**config.mk**
```make
export PLATFORM = ihp-sg13g2
export DESIGN_NAME = tog_pulse_rx
export DESIGN_NICKNAME = d
export VERILOG_FILES = /design/src/rtl/tog_pulse_rx.sv
export SDC_FILE = /design/constraint.sdc
export NUM_CORES = 1
export LEC_CHECK = 0
export ABC_AREA = 0
export BUFFER_PORTS_ARGS = -buffer_cell sg13g2_buf_2
export CAP_MARGIN = 20
export CORE_MARGIN = 18
export CORE_UTILIZATION = 35
export CTS_BUF_LIST = sg13g2_buf_4
export DETAILED_ROUTE_END_ITERATION = 10
export GPL_TIMING_DRIVEN = 0
export REMOVE_ABC_BUFFERS = 1
export SETUP_SLACK_MARGIN = 0.05
export SYNTH_ARGS = -nofsm -noshare
export SYNTH_HDL_FRONTEND = slang
export SYNTH_SLANG_ARGS = --single-unit
```
**constraint.sdc**
```tcl
create_clock -name clk -period 1.5 [get_ports clk]
set_clock_uncertainty 0.05 [all_clocks]
set_input_delay 0.3 -clock clk [delete_from_list [all_inputs] [get_ports clk]]
set_output_delay 0.3 -clock clk [all_outputs]
set_load 0.01 [all_outputs]
```
**src/rtl/tog_pulse_rx.sv**
```systemverilog
// -----------------------------------------------------------------------------
// tog_pulse_rx
// Receive side of a toggle-event crossing. The sender flips tog_in once per
// event. This block synchronizes that level into the clk domain and detects
// each level change. Every change is presented as one event on a
// valid/ready handshake.
//
// Parameters
//   SYNC_STAGES : synchronizer depth, legal range 2..4
//   CNT_W       : width of evt_count
//
// Ports
//   clk        in   destination-domain clock
//   rst        in   synchronous, active-high reset
//   tog_in     in   asynchronous toggle level from the sender
//   evt_valid  out  event pending for downstream (registered)
//   evt_ready  in   downstream accepts when evt_valid is also high
//   evt_count  out  detected level changes, modulo 2^CNT_W
//   overrun    out  sticky: an event arrived while one was still pending
//   clr_ovr    in   clears overrun (a simultaneous new drop wins)
//   level      out  synchronized tog_in (last synchronizer stage)
//   tog_ack    out  acknowledge toggle back to the sender
//
// Build option
//   TOG_RX_ACK_EN : when defined, tog_ack is a flop that inverts on every
//                   accepted handshake. When undefined, tog_ack is tied to 0.
//
// Sender constraint: tog_in must hold each level for at least 2 clk periods.
// If it toggles faster, the changes can merge, and merged toggles are lost
// silently.
// -----------------------------------------------------------------------------
module tog_pulse_rx #(
    parameter int SYNC_STAGES = 2,
    parameter int CNT_W       = 8
) (
    input  logic             clk,
    input  logic             rst,
    input  logic             tog_in,
    output logic             evt_valid,
    input  logic             evt_ready,
    output logic [CNT_W-1:0] evt_count,
    output logic             overrun,
    input  logic             clr_ovr,
    output logic             level,
    output logic             tog_ack
);

    typedef enum logic [0:0] {
        IDLE = 1'b0,
        PEND = 1'b1
    } state_t;

    // Priming lasts SYNC_STAGES+1 cycles. The counter runs 0..SYNC_STAGES.
    localparam logic [2:0] PRIME_LAST = 3'(SYNC_STAGES);

    logic [SYNC_STAGES-1:0] sync_r;
    logic                   prev_r;
    logic [2:0]             prime_cnt_r;
    logic                   armed_r;
    logic                   edge_s;
    state_t                 state_r;
    state_t                 state_nxt_s;
    logic                   valid_nxt_s;
    logic                   drop_s;
    logic                   evt_valid_r;
    logic [CNT_W-1:0]       evt_count_r;
    logic                   overrun_r;

    assign level = sync_r[SYNC_STAGES-1];

    // Level changes count only after priming. This keeps a tog_in that is
    // held high through reset from producing a spurious event.
    assign edge_s = armed_r & (level ^ prev_r);

    // Synchronizer chain for the asynchronous toggle level.
    always_ff @(posedge clk) begin
        if (rst) begin
            sync_r <= {SYNC_STAGES{1'b0}};
        end else begin
            sync_r <= {sync_r[SYNC_STAGES-2:0], tog_in};
        end
    end

    // Previous synchronized level, used for change detection.
    always_ff @(posedge clk) begin
        if (rst) begin
            prev_r <= 1'b0;
        end else begin
            prev_r <= level;
        end
    end

    // Priming counter. Arms edge detection once the chain has settled.
    always_ff @(posedge clk) begin
        if (rst) begin
            prime_cnt_r <= 3'd0;
            armed_r     <= 1'b0;
        end else if (!armed_r) begin
            if (prime_cnt_r == PRIME_LAST) begin
                armed_r <= 1'b1;
            end else begin
                prime_cnt_r <= prime_cnt_r + 3'd1;
            end
        end
    end

    // FSM state register.
    always_ff @(posedge clk) begin
        if (rst) begin
            state_r <= IDLE;
        end else begin
            state_r <= state_nxt_s;
        end
    end

    // FSM next-state logic. An edge together with an accept keeps PEND,
    // so back-to-back events see no bubble.
    always_comb begin
        state_nxt_s = state_r;
        case (state_r)
            IDLE: begin
                if (edge_s) begin
                    state_nxt_s = PEND;
                end else begin
                    state_nxt_s = IDLE;
                end
            end
            PEND: begin
                if (evt_ready && !edge_s) begin
                    state_nxt_s = IDLE;
                end else begin
                    state_nxt_s = PEND;
                end
            end
            default: state_nxt_s = IDLE;
        endcase
    end

    // FSM output decode. Produces the next evt_valid and the drop condition.
    always_comb begin
        valid_nxt_s = 1'b0;
        drop_s      = 1'b0;
        case (state_r)
            IDLE: begin
                valid_nxt_s = edge_s;
                drop_s      = 1'b0;
            end
            PEND: begin
                valid_nxt_s = (state_nxt_s == PEND);
                drop_s      = edge_s & ~evt_ready;
            end
            default: begin
                valid_nxt_s = 1'b0;
                drop_s      = 1'b0;
            end
        endcase
    end

    // Registered evt_valid. It is high exactly while the FSM is in PEND.
    always_ff @(posedge clk) begin
        if (rst) begin
            evt_valid_r <= 1'b0;
        end else begin
            evt_valid_r <= valid_nxt_s;
        end
    end

    // Event counter. It counts every detected change, dropped ones included,
    // and wraps silently.
    always_ff @(posedge clk) begin
        if (rst) begin
            evt_count_r <= {CNT_W{1'b0}};
        end else if (edge_s) begin
            evt_count_r <= evt_count_r + {{(CNT_W-1){1'b0}}, 1'b1};
        end
    end

    // Sticky overrun flag. Setting takes priority over clearing.
    always_ff @(posedge clk) begin
        if (rst) begin
            overrun_r <= 1'b0;
        end else if (drop_s) begin
            overrun_r <= 1'b1;
        end else if (clr_ovr) begin
            overrun_r <= 1'b0;
        end
    end

    assign evt_valid = evt_valid_r;
    assign evt_count = evt_count_r;
    assign overrun   = overrun_r;

`ifdef TOG_RX_ACK_EN
    logic accept_s;
    logic tog_ack_r;

    assign accept_s = evt_valid_r & evt_ready;

    // Two-phase acknowledge. It inverts on each accepted handshake.
    always_ff @(posedge clk) begin
        if (rst) begin
            tog_ack_r <= 1'b0;
        end else if (accept_s) begin
            tog_ack_r <= ~tog_ack_r;
        end
    end

    assign tog_ack = tog_ack_r;
`else
    assign tog_ack = 1'b0;
`endif

endmodule

```
# After elaboration in Yosys (flattened, before gate mapping)
# Index checks and enable logic that the tools add are counted.
# W data, S select, Z words.
# word_totals
reg_bits	18
latchBits	0
ramBits	0
romBits	0
output_inout_bits	12
wordCells	31
mem_count	0
# op_classes
n_addsub	2
mul	0
div	0
magnitude_cmp	0
eq_ne	1
shifts	0
mux	9
n_bitwise	7
n_reduce_logical	4
# op_table
cell	count
$add A8 B1 Y8 const B	1
$mux W1	6
$pmux W1 S2	3
$not A1 Y1	4
$add A3 B1 Y3 const B	1
$eq A3 B2 Y1 const B	1
$and A1 B1 Y1	2
$reduce_and A2 Y1	1
$reduce_bool A2 Y1	1
$logic_and A1 B1 Y1	1
$logic_not A1 Y1	1
$xor A1 B1 Y1	1

# Depth between registers and ports, before layout
# Gate-level depths: netlist (run 1).
# depth
word_depth	7
ltp_mapped	4
mapped_depth_nobuf	3

# Least setup slack after synthesis (run 1)
# Ideal clock, no wire load.
# synth_timing
path_type	reg-to-reg
startpoint	register evt_count_r[1] (netlist: evt_count[1])
endpoint	register evt_count_r[6] (netlist: evt_count[6])
setup_ps	122
arrival_ps	785
slack_ps	544
stages_incl_launch_ff	4
n_path_buf	0
synth_period_minus_slack_ps	956
cell_sequence	dfrbpq_1 -> nand4_1 -> nor4_1 -> mux2_1
# synth_between
elab_chain_len	1
# synth_rtl
element	line	text
start: declaration	66	logic [CNT_W-1:0] evt_count_r;
start signal: assignment	172	evt_count_r <= {CNT_W{1'b0}};
start signal: assignment	174	evt_count_r <= evt_count_r + {{(CNT_W-1){1'b0}}, 1'b1};
$add A8 B1 Y8	174	
# Every way passes these cells.
# A chain may end at the register's enable or synchronous reset.

# Worst setup path in the final report (run 1)
# layout_timing
startpoint	register armed_r
endpoint	register evt_count_r[7] (netlist: evt_count[7])
# layout_between
elab_chain_len	1
# layout_rtl
element	line	text
start: declaration	59	logic armed_r;
start signal: assignment	97	armed_r <= 1'b0;
start signal: assignment	100	armed_r <= 1'b1;
$and A1 B1 Y1	73	assign edge_s = armed_r & (level ^ prev_r);
# Every way passes these cells.

==> results of run 1 <==
per-layer routing:
metal / up-vias / track usage (%) / part of all wire [%]
Metal4: 0 / 0 / 0.23
Metal2: 247 / 8.69 / 53
Metal5: - / 0 / 0
Metal3: 4 / 5.61 / 46
Metal1: 348 / - / -
report_power, final:
| group | internal, mW | total (mW) | switching, mW |
|---|---|---|---|
| Combinational | 0.0566 | 0.114 | 0.0576 |
| Clock | 0.128 | 0.235 | 0.107 |
| Sequential | 0.672 | 0.693 | 0.0218 |
per-stage QoR:
step | std cells | instance area, um^2 | util, % | power, mW | hold slack (ns)
6_report | 122 | 1840 | 43.8 | 1.04 | 0.198
4_1_cts | 122 | 1840 | 43.8 | 1.05 | 0.193
2_1_floorplan | 95 | 1580 | - | 0.780 | 0.193
3_3_place_gp | 110 | 1720 | 41.0 | 0.807 | 0.199
3_5_place_dp | 114 | 1750 | 41.7 | 0.815 | 0.203
5_1_grt | 122 | 1840 | 43.8 | 1.09 | 0.189
worst max-delay path, stage by stage, from the launching register on:
cell and delay [ns]:
dfrbpq_1 0.20, buf_1 0.16, inv_1 0.15, nor4_1 0.20
mux2_1 0.20
final cells by class:
cell class              instances  area [um^2]
clock buffers                   5         72.6
fillers                       274         2360
flip-flops and latches         17          833
clock inverters                 3         16.3
repair buffers                 19          165
tie cells                      18          131
multi-input cells              58          610
inverters                       2         10.9
cells by family after synthesis:
group	count (synthesis)	synth area share (%)
compound gates	6	3.62
xor+xnor	4	3.86
buf+inv	6	3.14
flops	17	55.4
mux	7	8.44
other cells	2	0.965
simple gates	41	24.6
how the worst max path moves through the flow:
stage,to,cells past startpoint
global placement,evt_count[6],3
CTS,evt_count[7],4
global route,evt_count[7],4
finish,evt_count[7],4
floorplan,evt_count[6],3
detailed placement,evt_count[7],4
layout by cell type (no fill, tap or decap):
cell type	netlist	final
a21oi_1	5	5
buf_1	3	4
buf_2	0	15
buf_4	1	5
dfrbpq_1	17	17
inv_1	2	5
mux2_1	7	7
nand2_1	3	3
nand2b_1	3	3
nand3_1	3	3
nand3b_1	2	2
nand4_1	2	2
nor2_1	10	10
nor2b_1	11	11
nor3_1	3	3
nor4_1	2	2
o21ai_1	1	1
or3_1	2	2
tiehi	1	17
tielo	1	1
xnor2_1	2	2
xor2_1	2	2
registers in the layout, indices dropped and copies added (netlist names):
signal	flops
overrun	1
evt_count	8
prev_r	1
state_r	1
prime_cnt_r	3
armed_r	1
sync_r	2
==> summary.txt, run 1 <==
CTS
  – CTS root buf: buf_4
  – Clock transition at the registers of the reported paths: 0.04 ns
  – CTS Hold Bufs: 0
  – H-tree levels: 2
  – Inserted Clock Buffers: 5
  – Clock sinks: 17
  – Clock Latency Late Sink: 0.19 ns
  – TritonCTS clock tree: done
  – CTS resizes: 0
  – Worst-case clock buffer depth: 2
  – Postcts setup bufs: 0

Critical path
  – Critical path class: reg2reg
  – Setup crit end kind: register
  – Worst flop-to-flop path endpoint: evt_count[7]
  – Critical path arrival: 1.09 ns
  – CP Max Fanout: 8
  – FF-to-FF path depth: 4
  – Critical Path Source: armed_r
  – Required @ worst endpoint: 1.52 ns
  – Type of origin of the critical path: register
  – Reg2reg setup slack: 0.43 ns
  – Reg2reg start: armed_r

Routing
  – DR WL Metal4: 5 um
  – Initial DRC Count: 32
  – DRT Wirelength: 2.22 mm
  – Drt first pass iters: 4
  – Metal3 wire length: 1.03 mm
  – DR WL/cell: 18.2 um
  – Via count: 599
  – # DRC: 0
  – Routed Metal2 length: 1.18 mm
  – Post-detailed-route via-to-cell ratio: 4.91
  – Final ANT Viol Nets: 0

Placement
  – RePlAce Congestion: 0.492
  – Post-DP HPWL: 1.72 mm
  – Buffers on Ports: 15
  – Pre-CTS setup slack: 0.423 ns

Synth
  – Commonest cells post-synth: 17 x dfrbpq_1, 11 x nor2b_1, 10 x nor2_1
  – Largest cells by area after synthesis: dfrbpq_1 55%, mux2_1 8.4%, nor2b_1 6.6%
  – Syn Inst Count: 83
  – Most frequent cell after synthesis: dfrbpq_1
  – Post-synth top area share: 55.4%
  – Largest area contributor in the netlist: dfrbpq_1
  – Syn Std Cell Area: 1500 um^2
  – Warnings, synthesis: 1
  – Unique masters post-synth: 21
  – Top FF cell, synth: dfrbpq_1
  – Syn Area/Cell: 18.1 um^2
  – Sequential area share after synthesis: 55.4%
  – Register bit total from synthesis: 17

Hold path
  – Hold_sp: rst
  – Min-Delay Path Class: in2reg
  – Hold Path Stages: 2
  – End of the worst hold path: state_r

Final layout
  – Share of post-route cells with drive strength above 1: 16.4%
  – Diodes inserted: 0
  – Nets@finish: 126
  – Synth-to-layout area growth: 22.2%

Power
  – Pwr dens: 568 nW/um^2
  – Lkg Pwr: 151 nW
  – Maximum VDD drop: 3.11 mV

GRT
  – Largest net degree at the start of global routing: 9
  – First-pass GRT wire length: 3.84 mm
  – Initial antenna violation count: 0
  – Gr usage total: 3.47%
  – Vias in the first global route: 627
  – Gr ovfl total: 0

Floorplan
  – Initial Util: 35.9%
  – CORE AREA: 4190 um^2
  – Die Wd: 102 um
  – I/O pin count: 17
  – Row count: 17
  – Die H: 102 um
  – Die Area: 10,300 um^2
  – Tapcell Cnt: 0

Job
  – Number of max-cap violations: 0

STA
  – RSZ-0062 raised after global routing: no
  – Worst-Margin Slew: 0.268 ns
  – Max-slew headroom: 89.3%
  – Final WS setup: 0.426 ns
  – Period utilisation layout: 71.6%
  – Final setup viols: 0
  – Max-fanout violation count: 0
  – Highest clock rate: 931 MHz
  – Post-route minimum period: 1.07 ns
  – Fin. max-slew vios: 0
  – Final hold vios: 0
  – Setup tns final: 0 ns

Status
  – Status: completed
(Power assumes the default switching activity.)
==> run 2, diff against run 1 <==
==> constraint.sdc (replaced) <==
create_clock -name clk -period 1 [get_ports clk]
set_clock_uncertainty 0.05 [all_clocks]
set_input_delay 0.2 -clock clk [delete_from_list [all_inputs] [get_ports clk]]
set_output_delay 0.2 -clock clk [all_outputs]
set_load 0.01 [all_outputs]
==> run 2 against run 1 <==
  * Via count is 5.2% higher
  * Sequential power up 50%
  * Critical endpoint is now evt_count[6]
  * Maximum frequency grew 17%
  * Register-to-register slack worse by 0.35 ns
  * Largest cell class unchanged
  * Final cell count increased by 8.2%
  * Clock-buffer cell count stayed put
  * Combinational power up 70%
==> summary.txt, run 2 (synthesis gave the netlist of run 1 again) <==
GRT
  – Gr ovfl total: 0
  – Gr usage total: 3.59%
  – Initial antenna violation count: 0
  – Largest net degree at the start of global routing: 9
  – First-pass GRT wire length: 3.97 mm
  – Vias in the first global route: 646

Final layout
  – Nets@finish: 136
  – Final cell count without fillers: 132
  – Share of post-route cells with drive strength above 1: 25.8%
  – Most frequent cells in the layout: 17 x tiehi, 16 x buf_2, 11 x nor2b_1, 11 x dfrbpq_1, 11 x buf_1
  – Commonest non-fill, non-tap cell in the layout: tiehi
  – Largest register FFs: 8
  – Synth-to-layout area growth: 31.4%
  – Layout fillers: 259
  – Diodes inserted: 0

Routing
  – DRT Wirelength: 2.39 mm
  – Drt first pass iters: 4
  – # DRC: 0
  – Final ANT Viol Nets: 0
  – Post-detailed-route via-to-cell ratio: 4.77
  – Initial DRC Count: 27
  – DR WL/cell: 18.1 um
  – Via count: 630

CTS
  – TritonCTS clock tree: done
  – CTS Hold Bufs: 0
  – Inserted Clock Buffers: 5
  – Clock sinks: 17
  – CTS root buf: buf_4
  – H-tree levels: 2
  – Worst-case clock buffer depth: 2
  – Clock transition at the registers of the reported paths: 0.04 ns
  – Clock Latency Late Sink: 0.18 ns

STA
  – Period utilisation layout: 92.0%
  – Worst hold slack: 0.0952 ns
  – Highest clock rate: 1090 MHz
  – Final WS setup: 0.0798 ns
  – Final hold vios: 0
  – Fin. max-slew vios: 0
  – Max-slew headroom: 93.3%
  – Final setup viols: 0
  – Max-fanout violation count: 0
  – Setup tns final: 0 ns
  – Post-route minimum period: 0.920 ns
  – RSZ-0062 raised after global routing: yes
  – Worst-Margin Slew: 0.169 ns

Power
  – Lkg Pwr: 145 nW
  – Pwr Total: 1.59 mW
  – Pwr dens: 804 nW/um^2
  – Maximum VDD drop: 5.07 mV

Job
  – Number of max-cap violations: 0

Floorplan
  – Initial Util: 35.9%
  – I/O pin count: 17
  – Die H: 102 um
  – Die Area: 10,300 um^2
  – Tapcell Cnt: 0
  – CORE AREA: 4190 um^2
  – Die Wd: 102 um
  – Row count: 17

Critical path
  – Reg2reg start: evt_count[3]
  – Setup crit end kind: register
  – Critical path class: reg2reg
  – Critical Path Source: evt_count[3]
  – Type of origin of the critical path: register
  – Critical path arrival: 0.94 ns
  – Required @ worst endpoint: 1.02 ns
  – CP Max Fanout: 4

Placement
  – RePlAce Congestion: 0.492
  – Buffers on Ports: 15
  – Pre-CTS setup slack: -0.0773 ns
  – Placed Cells: 114
  – Post-DP HPWL: 1.72 mm

Status
  – Status: completed

Hold path
  – Hold_sp: rst
  – Min-Delay Path Class: in2reg
[run 2: per-layer routing]
layer   up-vias  track usage (%)  wire, um
Metal1      369                -         -
Metal5        -                0         0
Metal3       10             5.75      1080
Metal4        0                0        72
Metal2      251             9.07      1240
[run 2: final cells by class]
cell class,count,area (um^2),area share [%]
Inverter,2,12.7,0.643
Tie cell,18,131,6.61
Clock buffer,5,72.6,3.67
Clock inverter,3,16.3,0.826
Timing Repair Buffer,29,254,12.9
Sequential cell,17,844,42.7
Multi-Input combinational cell,58,646,32.7
[run 2: path summary, 6_finish.rpt]
| path | end | slack, ns | cells past startpoint |
|---|---|---|---|
| max | evt_count[6] | 0.08 | 4 |
| min | state_r | 0.1 | 2 |
| max reg2reg | evt_count[6] | 0.08 | 4 |
| min reg2reg | sync_r[1] | 0.21 | 1 |
[run 2: worst max-delay path, cell delays in order, from the launching register on]
cell      delay [ns]
dfrbpq_2        0.19
nand4_1         0.12
buf_4           0.12
nor4_2          0.14
mux2_1          0.18
[run 2: through the flow]
stage               util [%]  area [um^2]
CTS                     45.6         1910
floorplan                  -         1580
detailed placement      41.7         1750
global route            47.1         1980
global placement        41.0         1720
finish                  47.1         1980
[run 2: where the power goes]
group / internal [mW] / switching, mW
combinational: 0.0982 / 0.0961
clock: 0.192 / 0.160
sequential: 1.01 / 0.0320
[run 2: what timing repair did]
action	in CTS	in global routing
endpoints found under the hold margin	0	0
pin swaps	1	4
setup endpoints to repair	5	5
gates resized for setup	6	7
setup buffers	5	5
